===== src/rtl/ins_fetch_pkg.sv =====
// Shared types and constants for the instruction fetch unit.
package ins_fetch_pkg;

    // Fetch FSM: IDLE for the first cycle after reset, then FETCH forever.
    typedef enum logic {
        IDLE  = 1'b0,
        FETCH = 1'b1
    } fetch_state_e;

    // Output buffer depth (the buffer is built for exactly two entries).
    localparam int FETCH_FIFO_DEPTH = 2;

    // First fetch address after reset unless overridden.
    localparam logic [31:0] DEFAULT_RESET_PC = 32'h0000_0000;

    // One buffered instruction together with the address it came from.
    typedef struct packed {
        logic [31:0] pc;
        logic [31:0] ins;
    } fetch_entry_t;

endpackage


===== src/rtl/ins_fetch_fifo.sv =====
// Two-entry in-order buffer between instruction memory and decode.
// Push and pop may happen in the same cycle; flush empties it at once.
// Pushes into a full buffer (without a pop) and pops from an empty one are
// ignored so the buffer can never overflow or duplicate an entry.
module ins_fetch_fifo
    import ins_fetch_pkg::*;
(
    input  logic         clk,
    input  logic         rstn,
    input  logic         push,
    input  fetch_entry_t push_data,
    input  logic         pop,
    input  logic         flush,
    output fetch_entry_t head,
    output logic [1:0]   count
);

    fetch_entry_t mem_q [2];
    fetch_entry_t mem_d [2];
    logic         wr_ptr_q, wr_ptr_d;
    logic         rd_ptr_q, rd_ptr_d;
    logic [1:0]   count_q, count_d;
    logic         do_push, do_pop;

    // Next-state for storage, pointers and occupancy.
    always_comb begin
        mem_d    = mem_q;
        wr_ptr_d = wr_ptr_q;
        rd_ptr_d = rd_ptr_q;
        count_d  = count_q;
        do_pop   = pop && (count_q != 2'd0);
        do_push  = push && ((count_q != 2'd2) || do_pop);
        if (flush) begin
            wr_ptr_d = 1'b0;
            rd_ptr_d = 1'b0;
            count_d  = 2'd0;
        end else begin
            if (do_push) begin
                mem_d[wr_ptr_q] = push_data;
                wr_ptr_d        = ~wr_ptr_q;
            end
            if (do_pop) begin
                rd_ptr_d = ~rd_ptr_q;
            end
            count_d = count_q + {1'b0, do_push} - {1'b0, do_pop};
        end
    end

    // Buffer state registers; storage is cleared so the head reads zero in reset.
    always_ff @(posedge clk or posedge rstn) begin
        if (rstn) begin
            mem_q[0] <= '0;
            mem_q[1] <= '0;
            wr_ptr_q <= 1'b0;
            rd_ptr_q <= 1'b0;
            count_q  <= 2'd0;
        end else begin
            mem_q    <= mem_d;
            wr_ptr_q <= wr_ptr_d;
            rd_ptr_q <= rd_ptr_d;
            count_q  <= count_d;
        end
    end

    assign head  = mem_q[rd_ptr_q];
    assign count = count_q;

endmodule


===== src/rtl/ins_fetch.sv =====
// Instruction fetch unit: issues sequential fetches, captures the returned
// word one cycle later into a two-entry buffer, and presents the buffer head
// to decode. A redirect flushes everything and restarts fetch at the target.
// Decode handshake: a transfer happens at a posedge where dec_vld and dec_rdy
// are both high; dec_pc/dec_ins hold steady while dec_vld is high and
// dec_rdy is low.
module ins_fetch
    import ins_fetch_pkg::*;
#(
    parameter logic [31:0] RESET_PC   = DEFAULT_RESET_PC,
    parameter int          FIFO_DEPTH = FETCH_FIFO_DEPTH
) (
    input  logic        clk,
    input  logic        rstn,
    output logic [15:0] ins_a,
    output logic        ins_e,
    input  logic [31:0] ins,
    input  logic        redirect_e,
    input  logic [31:0] redirect_pc,
    output logic        dec_vld,
    input  logic        dec_rdy,
    output logic [31:0] dec_pc,
    output logic [31:0] dec_ins
);

    fetch_state_e state_q, state_d;
    logic [31:0]  pc_q, pc_d;
    logic         inflight_q, inflight_d;
    logic [31:0]  req_pc_q, req_pc_d;
    logic         pop;
    logic         push;
    logic [2:0]   occupancy;
    logic [1:0]   fifo_count;
    fetch_entry_t fifo_head;
    fetch_entry_t push_entry;
    logic         unused_redirect_lsbs;

    // Only word-aligned targets are fetched; the low address bits are dropped.
    assign unused_redirect_lsbs = ^redirect_pc[1:0];

    // FSM next state, fetch issue decision, pc / in-flight bookkeeping.
    always_comb begin
        state_d    = state_q;
        pc_d       = pc_q;
        req_pc_d   = req_pc_q;
        pop        = dec_vld & dec_rdy;
        // Slots already spoken for after this cycle's decode transfer.
        occupancy  = {1'b0, fifo_count} + {2'b00, inflight_q} - {2'b00, pop};
        ins_e      = (state_q == FETCH) && !redirect_e
                     && (occupancy < 3'(FIFO_DEPTH));
        inflight_d = ins_e;
        // A returning word is dropped if a redirect lands in its capture cycle.
        push       = inflight_q & ~redirect_e;
        push_entry = '{pc: req_pc_q, ins: ins};

        if (state_q == IDLE) begin
            state_d = FETCH;
        end

        if (redirect_e) begin
            pc_d = {redirect_pc[31:2], 2'b00};
        end else if (ins_e) begin
            pc_d     = pc_q + 32'd4;
            req_pc_d = pc_q;
        end
    end

    // Fetch control registers.
    always_ff @(posedge clk or posedge rstn) begin
        if (rstn) begin
            state_q    <= IDLE;
            pc_q       <= RESET_PC;
            inflight_q <= 1'b0;
            req_pc_q   <= '0;
        end else begin
            state_q    <= state_d;
            pc_q       <= pc_d;
            inflight_q <= inflight_d;
            req_pc_q   <= req_pc_d;
        end
    end

    ins_fetch_fifo u_fifo (
        .clk       (clk),
        .rstn      (rstn),
        .push      (push),
        .push_data (push_entry),
        .pop       (pop),
        .flush     (redirect_e),
        .head      (fifo_head),
        .count     (fifo_count)
    );

    assign ins_a   = pc_q[15:0];
    assign dec_vld = (fifo_count != 2'd0);
    assign dec_pc  = fifo_head.pc;
    assign dec_ins = fifo_head.ins;

endmodule


===== config.mk =====
export PLATFORM = ihp-sg13g2
export DESIGN_NAME = ins_fetch
export DESIGN_NICKNAME = d
export VERILOG_FILES = /design/src/rtl/ins_fetch_pkg.sv /design/src/rtl/ins_fetch_fifo.sv /design/src/rtl/ins_fetch.sv
export SDC_FILE = /design/constraint.sdc
export NUM_CORES = 1
export LEC_CHECK = 0
export BUFFER_PORTS_ARGS = -buffer_cell sg13g2_buf_1
export CORE_UTILIZATION = 45
export CTS_CLUSTER_SIZE = 6
export DETAILED_ROUTE_END_ITERATION = 16
export HOLD_SLACK_MARGIN = 0.12
export PLACE_DENSITY = 0.7
export SYNTH_ARGS = -nofsm -noshare
export SYNTH_HDL_FRONTEND = slang
export SYNTH_SLANG_ARGS = --single-unit

===== constraint.sdc =====
create_clock -name clk -period 4.3 [get_ports clk]
set_input_delay 0.86 -clock clk [delete_from_list [all_inputs] [get_ports clk]]
set_output_delay 0.86 -clock clk [all_outputs]
set_load 0.02 [all_outputs]

===== ihp-sg13g2_excerpts/config.mk =====
# Excerpt of ihp-sg13g2/config.mk
# The design's config.mk overrides what is set with ?=.
export DONT_USE_CELLS += \
sg13g2_lgcp_1 \
sg13g2_sighold \
sg13g2_slgcp_1 \
sg13g2_dfrbp_2
export IO_PLACER_V ?= Metal2
export IO_PLACER_H ?= Metal3
export CORE_MARGIN ?= 17.5
export PLACE_DENSITY ?= 0.65
export MIN_ROUTING_LAYER    ?= Metal2
export MAX_ROUTING_LAYER    ?= Metal5

===== ihp-sg13g2_excerpts/tech.lef =====
# Excerpt of ihp-sg13g2/lef/sg13g2_tech.lef
LAYER Metal2
  TYPE ROUTING ;
  DIRECTION VERTICAL ;
  PITCH 0.48 ;
  WIDTH 0.20 ;
END Metal2
LAYER Metal3
  TYPE ROUTING ;
  DIRECTION HORIZONTAL ;
  PITCH 0.42 ;
  WIDTH 0.20 ;
END Metal3
LAYER Metal4
  TYPE ROUTING ;
  DIRECTION VERTICAL ;
  PITCH 0.48 ;
  WIDTH 0.20 ;
END Metal4
LAYER Metal5
  TYPE ROUTING ;
  DIRECTION HORIZONTAL ;
  PITCH 0.42 ;
  WIDTH 0.20 ;
END Metal5
# Excerpt of ihp-sg13g2/lef/sg13g2_stdcell.lef
SITE CoreSite
  CLASS CORE ;
  SIZE 0.48 BY 3.78 ;
END CoreSite

===== ihp-sg13g2_excerpts/setRC.tcl =====
# Excerpt of ihp-sg13g2/setRC.tcl
# kohm/um and pF/um, for estimates until the routed wires are extracted.
set_layer_rc -layer Metal2 -resistance 2.53519E-03 -capacitance 1.69121E-04
set_layer_rc -layer Metal3 -resistance 1.54329E-03 -capacitance 1.82832E-04
set_layer_rc -layer Metal4 -resistance 6.31424E-04 -capacitance 1.66454E-04
set_layer_rc -layer Metal5 -resistance 6.84051E-04 -capacitance 8.57431E-05
set_wire_rc -signal -resistance 2.07259E-03 -capacitance 1.73072E-04
set_wire_rc -clock -resistance 2.48603E-03 -capacitance 1.44812E-04

===== ihp-sg13g2_excerpts/cells.lib =====
/* Parts of the Liberty data used for synthesis and timing (excerpt, values as in the source). It
   holds, for a selection of cell families, the type with the most instances after synthesis of the
   first run. Some cells of the worst setup path after synthesis of the first run are included.
   Delay tables are given for some arcs of that path, cut to the rows and columns near its slews and
   loads. Where several tables fit an arc's edges, the slowest sets its delay; tables that set no
   delay on this path are left out. Further tables are examples, with their first few index points
   only. Other cells, attributes and tables are omitted. */
/* ihp-sg13g2/lib/sg13g2_stdcell_typ_1p20V_25C.lib */
library (sg13g2_stdcell_typ_1p20V_25C) {
  delay_model : table_lookup;
  capacitive_load_unit (1,pf);
  leakage_power_unit : "1pW";
  time_unit : "1ns";
  voltage_unit : "1V";
  nom_temperature : 25;
  nom_voltage : 1.2;
  operating_conditions (sg13g2_stdcell_typ_1p20V_25C) {
    process : 1;
    temperature : 25;
    voltage : 1.2;
  }
  lu_table_template (TIMING_DELAY_7x7ds1) {
    variable_1 : input_net_transition;
    variable_2 : total_output_net_capacitance;
  }
  power_lut_template (passive_POWER_7x1ds1) {
    variable_1 : input_transition_time;
  }
  cell (sg13g2_a22oi_1) {
    area : 10.8486;
    pin (Y) {
      direction : "output";
      function : "!((A1*A2)+(B1*B2))";
      max_capacitance : 0.3;
      timing () {
        related_pin : "B1";
        timing_sense : negative_unate;
        timing_type : combinational;
        when : "(A1 * !A2)";
        cell_fall (TIMING_DELAY_7x7ds1) {
          index_1 ("0.0186, 0.0966");
          index_2 ("0.001, 0.0234");
          values ( \
            "0.0392895, 0.132523", \
            "0.0650739, 0.169775" \
          );
        }
      }
    }
    pin (A1) {
      direction : "input";
      capacitance : 0.00310361;
    }
    pin (A2) {
      direction : "input";
      capacitance : 0.00309569;
    }
    pin (B1) {
      direction : "input";
      capacitance : 0.00303787;
    }
    pin (B2) {
      direction : "input";
      capacitance : 0.00301539;
    }
  }
  cell (sg13g2_and2_1) {
    area : 9.072;
    pin (X) {
      direction : "output";
      function : "(A*B)";
      max_capacitance : 0.3;
      timing () {
        related_pin : "A";
        timing_sense : positive_unate;
        timing_type : combinational;
        cell_rise (TIMING_DELAY_7x7ds1) {
          index_1 ("0.0186, 0.0966");
          index_2 ("0.001, 0.0234, 0.039");
          values ( \
            "0.0662975, 0.135082, 0.178785", \
            "0.0984872, 0.168245, 0.211872" \
          );
        }
      }
    }
    pin (A) {
      direction : "input";
      capacitance : 0.00254256;
    }
    pin (B) {
      direction : "input";
      capacitance : 0.00253612;
    }
  }
  cell (sg13g2_buf_8) {
    area : 23.5872;
    pin (X) {
      direction : "output";
      function : "A";
      max_capacitance : 2.4;
      timing () {
        related_pin : "A";
        timing_sense : positive_unate;
        timing_type : combinational;
        cell_rise (TIMING_DELAY_7x7ds1) {
          index_1 ("0.0966, 0.174, 0.3294");
          index_2 ("0.001, 0.1872");
          values ( \
            "0.0936785, 0.167695", \
            "0.118276, 0.194256", \
            "0.153844, 0.234287" \
          );
        }
      }
    }
    pin (A) {
      direction : "input";
      capacitance : 0.00856578;
    }
  }
  cell (sg13g2_dfrbpq_1) {
    area : 48.9888;
    cell_leakage_power : 510.516;
    pin (Q) {
      direction : "output";
      function : "IQ";
      max_capacitance : 0.3;
    }
    pin (CLK) {
      direction : "input";
      capacitance : 0.00276968;
      internal_power () {
        rise_power (passive_POWER_7x1ds1) {
          index_1 ("0.0186, 0.0966, 0.174");
          values ( \
            "0.0110468, 0.0106605, 0.0106869" \
          );
        }
      }
    }
    pin (D) {
      direction : "input";
      capacitance : 0.00141962;
    }
    pin (RESET_B) {
      direction : "input";
      capacitance : 0.00508666;
    }
    ff (IQ,IQN) {
      clear : "RESET_B'";
      clocked_on : "CLK";
      next_state : "D";
    }
  }
  cell (sg13g2_mux2_1) {
    area : 18.144;
    cell_leakage_power : 246.339;
    pin (X) {
      direction : "output";
      function : "(!S*A0)+(S*A1)";
      max_capacitance : 0.3;
    }
    pin (A0) {
      direction : "input";
      capacitance : 0.00278055;
    }
    pin (A1) {
      direction : "input";
      capacitance : 0.00288461;
    }
    pin (S) {
      direction : "input";
      capacitance : 0.00505031;
    }
  }
  cell (sg13g2_nand2_1) {
    area : 7.2576;
    cell_leakage_power : 81.2456;
    pin (Y) {
      direction : "output";
      function : "!(A*B)";
      max_capacitance : 0.3;
    }
    pin (A) {
      direction : "input";
      capacitance : 0.00288593;
    }
    pin (B) {
      direction : "input";
      capacitance : 0.00297812;
    }
  }
  cell (sg13g2_nor2_2) {
    area : 10.8864;
    pin (Y) {
      direction : "output";
      function : "!(A+B)";
      max_capacitance : 0.3;
      timing () {
        related_pin : "B";
        timing_sense : negative_unate;
        timing_type : combinational;
        cell_rise (TIMING_DELAY_7x7ds1) {
          index_1 ("0.0186, 0.0966");
          index_2 ("0.0234, 0.039");
          values ( \
            "0.0993172, 0.144975", \
            "0.133242, 0.179925" \
          );
        }
      }
    }
    pin (A) {
      direction : "input";
      capacitance : 0.00580332;
    }
    pin (B) {
      direction : "input";
      capacitance : 0.00560432;
    }
  }
}

# Yosys cells after proc, flatten, opt, wreduce, memory -nomap -nowiden
# Cells that the tools add are included.
# Widths: inputs -> output; s select.
[word_totals] ff_bits=198 mem_bits_ro=0 mem_bits_rw=0 latch_bits=0 elab_cells=54 inputBits=68 mem_count=0
[op_classes] add_sub_neg=5 n_eq_ne=1 shifts=0 bitwise_logic=7 div_mod_pow=0 magnitude_cmp=4 multipliers=0 n_reduce_logical=13 n_mux=13
[ops] cell="$mux 64" count=4
[ops] cell="$bwmux 128" count=1
[ops] cell="$demux 64 s1" count=1
[ops] cell="$mux 32" count=2
[ops] cell="$add 32x3->32 const B" count=1
[ops] cell="$reduce_bool 2->1" count=4
[ops] cell="$logic_and 1x1->1" count=5
[ops] cell="$ge 2x2->1 const B" count=2
[ops] cell="$mux 1" count=4
[ops] cell="$not 1->2" count=2
[ops] cell="$reduce_and 2->1" count=2
[ops] cell="$add 2x1->3" count=1
[ops] cell="$lt 3x2->1 const B" count=1
[ops] cell="$not 1->1" count=3
[ops] cell="$sub 3x1->3" count=1
[ops] cell="$add 2x1->2" count=1
[ops] cell="$and 1x1->1" count=2
[ops] cell="$lt 2x1->1 const B" count=1
[ops] cell="$mux 2" count=1
[ops] cell="$ne 2x2->1 const B" count=1
[ops] cell="$sub 2x1->2" count=1
[ops] cell="$logic_not 1->1" count=1
[ops] cell="$logic_or 1x1->1" count=1

# Longest topological paths before layout
# Gate-level depths: netlist of the first run.
[depth] word_depth=8 ltp_mapped=8 depth_no_buf=5

# Cells and area by module
# A second synthesis of the first run with hierarchy kept.
[hier_totals] hier_cells=680 hier_area_um2=16340.3
[modules_own_cells] mod="ins_fetch_fifo" instances=1 seq_area_each_um2=6466.5 area_per_inst_um2=10699.5 cells_per_inst=372
[modules_own_cells] mod="ins_fetch" instances=1 seq_area_each_um2=3037.3 area_per_inst_um2=5640.8 cells_per_inst=308

# Worst setup path after synthesis of the first run
# Ideal clock, no wire load.
[synth_timing] kind="input -> output" startpoint="input port dec_rdy" endpoint="output port ins_e" arrival_ns=1.378 cell_stages=5 path_slack_ns=2.062 path_cell_list="and2_1 -> a22oi_1 -> buf_4 -> nor2_2 -> buf_8"
[synth_between] elab_chain_cells=4
[synth_lines] item="start, declared" line_no="ins_fetch.sv:21" rtl="input logic dec_rdy,"
[synth_lines] item="$and 1x1->1" line_no="ins_fetch.sv:46" rtl="pop = dec_vld & dec_rdy;"
[synth_lines] item="$sub 3x1->3" line_no="ins_fetch.sv:48" rtl="occupancy = {1'b0, fifo_count} + {2'b00, inflight_q} - {2'b00, pop};"
[synth_lines] item="$lt 3x2->1" line_no="ins_fetch.sv:50" rtl="&& (occupancy < 3'(FIFO_DEPTH));"
[synth_lines] item="$logic_and 1x1->1" line_no="ins_fetch.sv:50"
[synth_lines] item="end, declared" line_no="ins_fetch.sv:16" rtl="output logic ins_e,"
# No other way between the ends.

# Worst setup path in the final report of the first run
[layout_timing] startpoint="register u_fifo.rd_ptr_q" endpoint="output port dec_pc[18]"
[layout_between] elab_chain_cells=4
[layout_lines] item="start, declared" line_no="ins_fetch_fifo.sv:21" rtl="logic rd_ptr_q, rd_ptr_d;"
[layout_lines] item="start signal, assigned" line_no="ins_fetch_fifo.sv:60" rtl="rd_ptr_q <= rd_ptr_d;"
[layout_lines] item="$not 1->2 (not written as such)" line_no="ins_fetch_fifo.sv:65" rtl="assign head = mem_q[rd_ptr_q];"
[layout_lines] item="$mux 64 (not written as such) (3 in a row)" line_no="ins_fetch_fifo.sv:65"
[layout_lines] item="end, declared" line_no="ins_fetch.sv:22" rtl="output logic [31:0] dec_pc,"
# No other way between the ends. The select of a mux whose other input is x is not followed.

# Use of the excerpt's cells after synthesis of the first run
[synth_cells_by_type] lib_cell="mux2_1" count=215 area_um2=3901.0
[synth_cells_by_type] lib_cell="dfrbpq_1" count=190 area_um2=9307.9
[synth_cells_by_type] lib_cell="nand2_1" count=41 area_um2=297.6
[synth_cells_by_type] lib_cell="buf_8" count=7 area_um2=165.1
[synth_cells_by_type] lib_cell="a22oi_1" count=3 area_um2=32.5
[synth_cells_by_type] lib_cell="nor2_2" count=1 area_um2=10.9
[synth_cells_by_type] lib_cell="and2_1" count=1 area_um2=9.1
[synth_cells_by_type] lib_cell="other types (21)" count=202 area_um2=1979.5
[synth_cells_by_type] lib_cell="all cells" count=660 area_um2=15703.5

# Slew, load and delay along the worst setup path after synthesis of the first run
# Ideal clock, no wire load.
[synth_path_start] kind="input -> output" input_arrival_ns=0.8600
[synth_path_arcs] lib_cell="and2_1" pins="A->X" edge_in_out="rise->rise" input_transition_ns=0.0000 fanout=1 load_cap_pF=0.0032 arc_delay_ns=0.0653 t_out_ns=0.9253
[synth_path_arcs] lib_cell="a22oi_1" pins="B1->Y" edge_in_out="rise->fall" input_transition_ns=0.0277 fanout=2 load_cap_pF=0.0061 arc_delay_ns=0.0639 t_out_ns=0.9892
[synth_path_arcs] lib_cell="buf_4" pins="A->X" edge_in_out="fall->fall" input_transition_ns=0.0749 fanout=10 load_cap_pF=0.0408 arc_delay_ns=0.1174 t_out_ns=1.1066
[synth_path_arcs] lib_cell="nor2_2" pins="B->Y" edge_in_out="fall->rise" input_transition_ns=0.0468 fanout=4 load_cap_pF=0.0312 arc_delay_ns=0.1346 t_out_ns=1.2412
[synth_path_arcs] lib_cell="buf_8" pins="A->X" edge_in_out="rise->rise" input_transition_ns=0.1464 fanout=11 load_cap_pF=0.0673 arc_delay_ns=0.1363 t_out_ns=1.3775
[synth_path_end] arrival_ns=1.3775 required_time_ns=3.4400 path_slack_ns=2.0625

==> flow_metrics.env, run 1 <==
export IMPL_vias=5233
export IMPL_crit_end="dec_pc[18]"
export IMPL_pwr_density_cell_mw_per_mm2=313
export IMPL_syn_to_final_growth_pct=16.0
export IMPL_p_leak_nw=1140
export IMPL_seq_area_frac_synth_pct=59.3
export IMPL_syn_inst=660
export IMPL_antennaDiodeCount=0
export IMPL_drv_fanout=1
export IMPL_cp_required_ps=3440
export IMPL_ys_seq_elements=190
export IMPL_vias_per_cell=6.00
export IMPL_hp_class="register to register"
export IMPL_ctsRootBufferMaster="buf_8"
export IMPL_ioPinCount=150
export IMPL_worst_pin_slew_ps=571
export IMPL_dr_pass1_iters=4
export IMPL_clockBufferDepth=3
export IMPL_post_cts_resized=0
export IMPL_rsz0062_at_grt="no"
export IMPL_fin_hold_ws_ps=314
export IMPL_ant_nets=0
export IMPL_max_vdd_ir_drop_mv=5.14
export IMPL_drive_gt1_share_pct=6.19
export IMPL_drv_slew=0
export IMPL_rows=49
export IMPL_place_area_sq_mm=0.0167
export IMPL_clk_latency_ps=380
export IMPL_layout_common_cells="buf_1, mux2_1, dfrbpq_1"
export IMPL_cts_buffers=49
export IMPL_regArea_sq_mm=0.00931
export IMPL_syn_area_per_cell_sq_um=23.8
export IMPL_place_inst=821
export IMPL_nNetsFinal=940
export IMPL_finish_instance_area_sq_mm=0.0182
export IMPL_clk_pin_slew_worst_paths_ps=30
export IMPL_maxCapViolCount=0
export IMPL_num_tap_cells=0
export IMPL_clock_skew_ps=20.4
export IMPL_dp_slack_ps=1790
export IMPL_violations="fanout limit"
export IMPL_drtIter0Drc=200
export IMPL_critical_path_class="register to primary output"
export IMPL_finalHoldViolCount=0
export IMPL_fin_total_pwr_mw=5.71
export IMPL_initial_core_util_pct=45.5
export IMPL_io_buffers=143
export IMPL_r2r_start="u_fifo.count[0]$_DFF_PP0_"
export IMPL_fill_cells=1818
export IMPL_die_h_um=222
export IMPL_arrival_ps=1610
export IMPL_grt_max_degree=17
export IMPL_fmax_mhz=405
export IMPL_drc_errors=0
export IMPL_final_cell_count_no_fill=872
export IMPL_track_usage_pct=7.33
export IMPL_min_from="u_fifo.mem_q[38]$_DFFE_PP0P_"
export IMPL_end_kind="primary output"
export IMPL_status="complete, but fails checks"
export IMPL_internal_power_mw=4.61
export IMPL_dpl_hpwl_um=20200
export IMPL_grt_pass1_vias=5852
export IMPL_gp_congestion=0.530
export IMPL_rrSetupSlack_ps=2510
export IMPL_final_util_pct=52.8
export IMPL_p_clk_share_pct=28.7
export IMPL_synth_cell_types=28
export IMPL_p_seq_share_pct=57.0
export IMPL_holdBufCountCts=0
export IMPL_startpoint="u_fifo.rd_ptr_q$_DFFE_PP0P_"
export IMPL_r2r_end="u_fifo.mem_q[112]$_DFFE_PP0P_"
export IMPL_reg2reg_depth=7
export IMPL_start_kind="register"
export IMPL_grt_first_pass_wirelength_um=41200
export IMPL_postCtsSetupBuffers=0
export IMPL_finalWorstSetupSlack_ps=1830
export IMPL_finalSetupViolCount=0
export IMPL_multi_input_area_sq_mm=0.00566
export IMPL_clock_sinks=190
export IMPL_cp_max_fo=8
export IMPL_wl_um=26800
export IMPL_cts_tree="done"
export IMPL_fin_tns_setup_ps=0
export IMPL_antenna_found_initial=0
export IMPL_p_comb_share_pct=14.3
export IMPL_slew_limit_headroom_pct=77.2
export IMPL_layout_commonest_cell="buf_1"
export IMPL_cts_max_level=5
export IMPL_routedWlPerCell_um=30.8
export IMPL_fin_crit_sh_pct=57.4
export IMPL_die_x_um=222
export IMPL_period_needed_ps=2470
export IMPL_p_sw_share_pct=19.2
export IMPL_synth_area_sq_mm=0.0157
export IMPL_dieArea_sq_mm=0.0492
export IMPL_core_area_sq_mm=0.0345
export IMPL_switching_power_mw=1.10
export IMPL_grt_ovfl_total=0
export IMPL_yosys_warnings=1
==> worst max-delay path, stage by stage, from the launching register on <==
cell and delay [ps]:
dfrbpq_1 260, buf_1 290, buf_1 310, mux2_1 240
buf_1 140
==> cell type report <==
cell class,count,share of cell area (%)
flip-flops and latches,190,51.1
inverters,17,0.508
repair buffers,222,8.85
tie cells,5,0.199
clock buffers,49,8.25
multi-input cells,387,31.0
clock inverters,2,0.0597
==> power groups by stage <==
stage	sequential (mW)	combinational, mW	clock (mW)
floorplan	3.23	0.631	0
finish	3.25	0.815	1.64
CTS	3.26	0.831	1.66
detailed placement	3.27	0.827	0
global placement	3.26	0.817	0
global route	3.30	0.892	1.74
==> sequential cells by signal, indices dropped and copies added, names as in the netlist <==
name             flops
u_fifo.mem_q       124
pc_q                30
req_pc_q            30
u_fifo.count         2
inflight_q           1
state_q              1
u_fifo.rd_ptr_q      1
u_fifo.wr_ptr_q      1
==> Yosys cell counts (all sizes together) <==
| library cell | instances | share of area (%) |
|---|---|---|
| dfrbpq | 190 | 59 |
| mux2 | 216 | 25 |
| tiehi | 1 | 0.046 |
| nand2 | 41 | 1.9 |
| nor2 | 10 | 0.49 |
| xnor2 | 31 | 2.9 |
| and3 | 3 | 0.24 |
| nand4 | 7 | 0.49 |
| nand2b | 1 | 0.058 |
| o21ai | 32 | 1.8 |
| buf | 64 | 4.0 |
| inv | 17 | 0.59 |
| nor2b | 2 | 0.12 |
| and2 | 1 | 0.058 |
| nor3 | 14 | 0.86 |
| and4 | 5 | 0.46 |
| nor4 | 14 | 1.0 |
| a221oi | 1 | 0.092 |
| tielo | 1 | 0.046 |
| nand3 | 6 | 0.35 |
| a22oi | 3 | 0.21 |
==> how the worst min path moves through the flow <==
| stage | to | slack, ps | cells past startpoint |
|---|---|---|---|
| 2_1_floorplan | u_fifo.mem_q[104]$_DFFE_PP0P_ | 300 | 1 |
| 5_1_grt | u_fifo.mem_q[69]$_DFFE_PP0P_ | 320 | 1 |
| 4_1_cts | u_fifo.mem_q[103]$_DFFE_PP0P_ | 320 | 1 |
| 3_3_place_gp | u_fifo.mem_q[80]$_DFFE_PP0P_ | 310 | 1 |
| 6_report | u_fifo.mem_q[38]$_DFFE_PP0P_ | 310 | 1 |
| 3_5_place_dp | u_fifo.mem_q[50]$_DFFE_PP0P_ | 310 | 1 |
==> kinds of logic (layout without fill, tap and decap cells) <==
logic type,Yosys count,after routing,synth area share (%)
AO/OA/AOI/OAI,36,36,2.15
flip-flops,190,190,59.3
other,2,5,0.0924
AND/OR/NAND/NOR,104,104,6.04
buffers and inverters,81,290,4.61
multiplexers,216,216,25.0
XOR/XNOR,31,31,2.87
==> routing by layer <==
metal   routed length [um]  up-vias  share of wire (%)  track usage [%]
Metal3               13000       19                 48             12.4
Metal1                   -     2862                  -                -
Metal2               13700     2352                 51             17.3
Metal5                   0        -                  0                0
Metal4                 104        0               0.39                0
Note: power is estimated with default switching activity, not from simulation.
==> inputs of run 2 (changes only) <==
--- a/config.mk
+++ b/config.mk
@@ -5,6 +5,7 @@
 export SDC_FILE = /design/constraint.sdc
 export NUM_CORES = 1
 export LEC_CHECK = 0
+export ABC_AREA = 1
 export BUFFER_PORTS_ARGS = -buffer_cell sg13g2_buf_1
 export CORE_UTILIZATION = 45
 export CTS_CLUSTER_SIZE = 6
==> constraint.sdc (replaced) <==
create_clock -name clk -period 2.25 [get_ports clk]
set_input_delay 0.45 -clock clk [delete_from_list [all_inputs] [get_ports clk]]
set_output_delay 0.45 -clock clk [all_outputs]
set_load 0.02 [all_outputs]
==> flow_metrics.env, run 2 <==
export IMPL_cts_buffers=49
export IMPL_slowest_delay_ps=230
export IMPL_finalSetupViolCount=0
export IMPL_clk_pin_slew_worst_paths_ps=30
export IMPL_cp_max_fo=5
export IMPL_crit_top_cell="nor3_2"
export IMPL_drv_fanout=1
export IMPL_synth_area_leaders="dfrbpq_1, o21ai_1, nand2_1"
export IMPL_globalRoutemetal2Util_pct=18.2
export IMPL_whs_endpoint="pc_q[2]$_DFFE_PP0P_"
export IMPL_clk_latency_ps=380
export IMPL_rows=48
export IMPL_rrSetupSlack_ps=40
export IMPL_syn_inst=900
export IMPL_finalHoldViolCount=0
export IMPL_layout_common_cells="buf_1, dfrbpq_1, nand2_1"
export IMPL_seq_area_frac_synth_pct=59.7
export IMPL_drtIter0Drc=300
export IMPL_ant_nets=0
export IMPL_dp_slack_ps=27.7
export IMPL_fin_total_pwr_mw=10.2
export IMPL_synth_ff_type="dfrbpq_1"
export IMPL_end_kind="register"
export IMPL_crit_path_top_delay_cell="nor3_2"
export IMPL_grt_busiest_layer="Metal2"
export IMPL_critical_path_class="register to register"
export IMPL_num_tap_cells=0
export IMPL_gp_congestion=0.511
export IMPL_period_needed_ps=2210
export IMPL_r2r_end="pc_q[31]$_DFFE_PP0P_"
export IMPL_worst_pin_slew_ps=235
export IMPL_cts_tree="done"
export IMPL_clock_skew_ps=12.5
export IMPL_initial_core_util_pct=46.3
export IMPL_fmax_mhz=453
export IMPL_rsz0062_at_grt="yes"
export IMPL_syn_to_final_growth_pct=19.9
export IMPL_maxCapViolCount=0
export IMPL_grt_max_degree=17
export IMPL_largest_register_ffs=124
export IMPL_wl_um=28100
export IMPL_violations="fanout limit"
export IMPL_core_area_sq_mm=0.0337
export IMPL_routedWlPerCell_um=24.2
export IMPL_clockBufferDepth=3
export IMPL_largest_register="u_fifo.mem_q"
export IMPL_p_leak_nw=1060
export IMPL_die_x_um=221
export IMPL_antennaDiodeCount=0
export IMPL_hp_class="input pin to register"
export IMPL_grt_ovfl_total=0
export IMPL_dr_pass1_iters=5
export IMPL_min_from="redirect_pc[2]"
export IMPL_die_h_um=221
export IMPL_hold_path_cell_count=3
export IMPL_vias=6584
export IMPL_ioPinCount=150
export IMPL_path_cells="nand2_2 -> nor3_2 -> nand4_1 -> nor3_2 -> nand4_1 -> buf_2 -> nor3_2 -> nand4_1 -> nor3_2 -> nand4_1 -> nor3_2 -> nand3_1 -> nand2b_1 -> nand3_1 -> nand2_1"
export IMPL_grt_first_pass_wirelength_um=43300
export IMPL_layout_commonest_cell="buf_1"
export IMPL_grt_pass1_vias=6786
export IMPL_yosysMostFrequentCell="dfrbpq_1"
export IMPL_drv_slew=0
export IMPL_use_metal4_pct=0.0180
export IMPL_drive_gt1_share_pct=6.81
export IMPL_clock_sinks=190
export IMPL_slew_limit_headroom_pct=90.6
export IMPL_antenna_found_initial=0
export IMPL_yosys_warnings=1
export IMPL_cp_required_ps=2510
export IMPL_ctsRootBufferMaster="buf_8"
export IMPL_fin_crit_sh_pct=98.1
export IMPL_io_buffers=143
export IMPL_synth_area_sq_mm=0.0156
export IMPL_drc_errors=0
export IMPL_reg2reg_depth=15
export IMPL_metal3_usage_pct=12.7
export IMPL_vias_per_cell=5.68
export IMPL_yosys_area_top_type="dfrbpq_1"
export IMPL_nNetsFinal=1227
export IMPL_synth_cell_types=25
export IMPL_start_kind="register"
export IMPL_arrival_ps=2460
export IMPL_status="complete, but fails checks"
export IMPL_fin_hold_ws_ps=244
export IMPL_fill_cells=1787
export IMPL_dieArea_sq_mm=0.0489
export IMPL_yosys_top_cells_count="dfrbpq_1, nand2_1, o21ai_1"
export IMPL_finalWorstSetupSlack_ps=42.7
export IMPL_startpoint="pc_q[2]$_DFFE_PP0P_"
export IMPL_cts_max_level=5
export IMPL_ys_seq_elements=190
export IMPL_reg_top3="u_fifo.mem_q: 124 flops, pc_q: 30 flops, req_pc_q: 30 flops"
export IMPL_max_vdd_ir_drop_mv=13.3
export IMPL_r2r_start="pc_q[2]$_DFFE_PP0P_"
export IMPL_pwr_density_cell_mw_per_mm2=544
export IMPL_dpl_hpwl_um=21700
export IMPL_syn_area_per_cell_sq_um=17.3
export IMPL_netlist_area_leader_share_pct=59.7
export IMPL_track_usage_pct=7.60
-- run 2: logic make-up after synthesis --
kind of cell	share of synthesized area, %
DFF	59.7
other	0.0931
xor gates and xnor gates	0.652
buffers and inverters	6.87
muxes	7.57
and+or+nand+nor	13.0
AOI/OAI and AO/OA	12.1
-- run 2: final cells by class --
type | instances | area [sq um] | area share [%]
tie cells | 5 | 36.3 | 0.194
clock buffers | 50 | 1510 | 8.09
repair buffers | 275 | 2050 | 11.0
clock inverters | 2 | 10.9 | 0.0582
inverters | 103 | 572 | 3.06
flip-flops and latches | 190 | 9310 | 49.8
multi-input cells | 535 | 5200 | 27.8
-- run 2: power by group --
part	total, mW	switching, mW	internal (mW)
clock network	3.15	1.03	2.12
registers	5.77	0.227	5.55
logic	1.24	0.736	0.501
total	10.2	1.99	8.16
-- run 2: metrics by stage --
stage,setup TNS [ps],cells,area (sq um),utilization (%)
after detailed placement,0,1094,17100,50.6
final,0,1160,18700,55.5
after global placement,0,1094,17100,50.6
after CTS,0,1146,18600,55.1
after floorplan,-13.0,903,15600,-
after global routing,-813,1160,18700,55.5
-- run 2: repair_timing --
| action | 4_1_cts | 5_1_grt |
|---|---|---|
| resized for setup | 0 | 5 |
| endpoints found under the hold margin | 0 | 0 |
| setup buffers | 0 | 14 |
| endpoints found under the setup margin | 0 | 8 |
| hold buffers | 0 | 0 |
-- run 2: routing by layer --
layer   wire length, um  share of wire (%)  vias to the layer above
Metal3            13300                 47                       79
Metal4              427                1.5                        0
Metal5                0                  0                        -
Metal1                -                  -                     3600
Metal2            14400                 51                     2905
-- run 2: worst max path at each step --
stage                           end  slack [ps]  cells after the start
2_1_floorplan  pc_q[31]$_DFFE_PP0P_         -10                     14
3_3_place_gp   pc_q[31]$_DFFE_PP0P_          90                     15
3_5_place_dp   pc_q[31]$_DFFE_PP0P_          30                     15
4_1_cts        pc_q[31]$_DFFE_PP0P_           5                     15
5_1_grt        pc_q[31]$_DFFE_PP0P_        -160                     15
6_report       pc_q[31]$_DFFE_PP0P_          40                     15
-- run 2: worst max-delay path, delay by kind of cell, from the launching register on --
kind | cells | cell delay [ps]
flip-flops | 1 | 190
AND/OR/NAND/NOR | 14 | 1780
buffers and inverters | 1 | 120
==> inputs of run 3 (changes only) <==
--- a/config.mk
+++ b/config.mk
@@ -5,7 +5,6 @@
 export SDC_FILE = /design/constraint.sdc
 export NUM_CORES = 1
 export LEC_CHECK = 0
-export ABC_AREA = 1
 export BUFFER_PORTS_ARGS = -buffer_cell sg13g2_buf_1
 export CORE_UTILIZATION = 45
 export CTS_CLUSTER_SIZE = 6
==> flow_metrics.env, run 3 (same netlist as run 1, synthesis figures left out) <==
export IMPL_post_cts_resized=0
export IMPL_core_area_sq_mm=0.0345
export IMPL_clock_skew_ps=8.76
export IMPL_slew_limit_headroom_pct=87.5
export IMPL_arrival_ps=1430
export IMPL_drive_gt1_share_pct=6.80
export IMPL_nNetsFinal=950
export IMPL_min_from="redirect_pc[7]"
export IMPL_p_comb_share_pct=14.3
export IMPL_cp_max_fo=8
export IMPL_status="complete, but fails checks"
export IMPL_reg_top3="u_fifo.mem_q: 124 flops, pc_q: 30 flops, req_pc_q: 30 flops"
export IMPL_path_cells="buf_1 -> buf_1 -> mux2_1 -> buf_1"
export IMPL_largest_register_ffs=124
export IMPL_internal_power_mw=8.82
export IMPL_max_vdd_ir_drop_mv=8.57
export IMPL_wl_metal3_um=13100
export IMPL_fmax_mhz=532
export IMPL_num_tap_cells=0
export IMPL_place_inst=831
export IMPL_drc_errors=0
export IMPL_grt_max_degree=17
export IMPL_clk_pin_slew_worst_paths_ps=30
export IMPL_dp_slack_ps=440
export IMPL_io_buffers=143
export IMPL_fin_total_pwr_mw=10.9
export IMPL_antennaDiodeCount=0
export IMPL_grt_ovfl_total=0
export IMPL_fin_tns_setup_ps=0
export IMPL_p_sw_share_pct=19.1
export IMPL_cts_buffers=49
export IMPL_critPathBufInv=3
export IMPL_rows=49
export IMPL_drv_fanout=1
export IMPL_period_needed_ps=1880
export IMPL_layout_common_cells="buf_1, mux2_1, dfrbpq_1"
export IMPL_dieArea_sq_mm=0.0492
export IMPL_ctsRootBufferMaster="buf_8"
export IMPL_cts_tree="done"
export IMPL_fin_hold_ws_ps=236
export IMPL_r2r_start="u_fifo.count[0]$_DFF_PP0_"
export IMPL_vias=5305
export IMPL_drtIter0Drc=186
export IMPL_hp_class="input pin to register"
export IMPL_cp_top_family="buffers and inverters"
export IMPL_wl_um=26500
export IMPL_track_usage_pct=7.28
export IMPL_ioPinCount=150
export IMPL_fin_crit_sh_pct=83.5
export IMPL_violations="fanout limit"
export IMPL_clockBufferDepth=3
export IMPL_layout_commonest_cell="buf_1"
export IMPL_vias_per_cell=6.01
export IMPL_slowest_delay_ps=270
export IMPL_final_util_pct=53.1
export IMPL_die_h_um=222
export IMPL_wirelength_metal2_um=13300
export IMPL_switching_power_mw=2.08
export IMPL_grt_first_pass_wirelength_um=41200
export IMPL_startpoint="u_fifo.rd_ptr_q$_DFFE_PP0P_"
export IMPL_cp_required_ps=1800
export IMPL_dpl_hpwl_um=20400
export IMPL_cts_max_level=5
export IMPL_routedWlPerCell_um=30.0
export IMPL_grt_pass1_vias=5990
export IMPL_clk_latency_ps=370
export IMPL_p_clk_share_pct=28.8
export IMPL_initial_core_util_pct=45.5
export IMPL_largest_register="u_fifo.mem_q"
export IMPL_clock_sinks=190
export IMPL_antenna_found_initial=0
export IMPL_holdBufCountCts=0
export IMPL_drv_slew=0
export IMPL_die_x_um=222
export IMPL_pwr_density_cell_mw_per_mm2=595
export IMPL_metal4_length_um=102
export IMPL_end_kind="primary output"
export IMPL_place_area_sq_mm=0.0168
export IMPL_ant_nets=0
export IMPL_postCtsSetupBuffers=0
export IMPL_finalSetupViolCount=0
export IMPL_maxCapViolCount=0
export IMPL_worst_pin_slew_ps=313
export IMPL_gp_congestion=0.515
export IMPL_finish_instance_area_sq_mm=0.0183
export IMPL_crit_path_top_delay_cell="buf_1"
export IMPL_final_cell_count_no_fill=882
export IMPL_rsz0062_at_grt="no"
export IMPL_critical_path_class="register to primary output"
export IMPL_crit_top_cell="buf_1"
export IMPL_finalWorstSetupSlack_ps=372
export IMPL_dr_pass1_iters=4
export IMPL_syn_to_final_growth_pct=16.7
export IMPL_finalHoldViolCount=0
export IMPL_p_seq_share_pct=57.0
export IMPL_start_kind="register"
export IMPL_p_leak_nw=1140
run 3: changes by cell type in the layout (fill, tap and decap cells not counted), moves of 22 or more:
cell / previous run / this run
o21ai_1: 159 / 32
a22oi_1: 25 / 3
xnor2_1: 7 / 31
inv_1: 101 / 18
mux2_1: 65 / 215
nand2_1: 186 / 41
buf_1: 262 / 226
run 3: area by class of cell:
cell class                 count  area [sq um]
fill                        1832         16200
sequential                   190          9310
multi-input combinational    387          5660
timing repair buffer         232          1710
clock buffer                  49          1500
inverter                      17          98.0
tie                            5          36.3
clock inverter                 2          10.9
run 3: layer usage:
layer,part of all wire [%],track usage [%],vias up
Metal1,-,-,2888
Metal3,49,12.9,20
Metal5,0,0,-
Metal4,0.39,0,0
Metal2,50,16.5,2397
run 3: power groups by stage:
stage          clock (mW)  sequential, mW  combinational (mW)
2_1_floorplan           0            6.12                1.21
3_3_place_gp            0            6.24                1.56
3_5_place_dp            0            6.25                1.59
4_1_cts              3.18            6.22                1.60
5_1_grt              3.32            6.29                1.71
6_report             3.13            6.21                1.55
run 3: worst min-delay path, cell delays in order:
cell and delay [ps]:
buf_1 50, nand2_1 40, o21ai_1 40
run 3: worst paths after layout:
path                                                 endpoint  slack, ps  cells after the start
worst max register to register  u_fifo.mem_q[109]$_DFFE_PP0P_        720                      7
worst max-delay path                              dec_ins[22]        370                      4
worst min-delay path                      pc_q[7]$_DFFE_PP0P_        240                      3
max in group asynchronous       u_fifo.mem_q[105]$_DFFE_PP0P_       1280                      5
min in group asynchronous         u_fifo.wr_ptr_q$_DFFE_PP0P_        430                      3
worst min register to register   u_fifo.mem_q[94]$_DFFE_PP0P_        310                      1
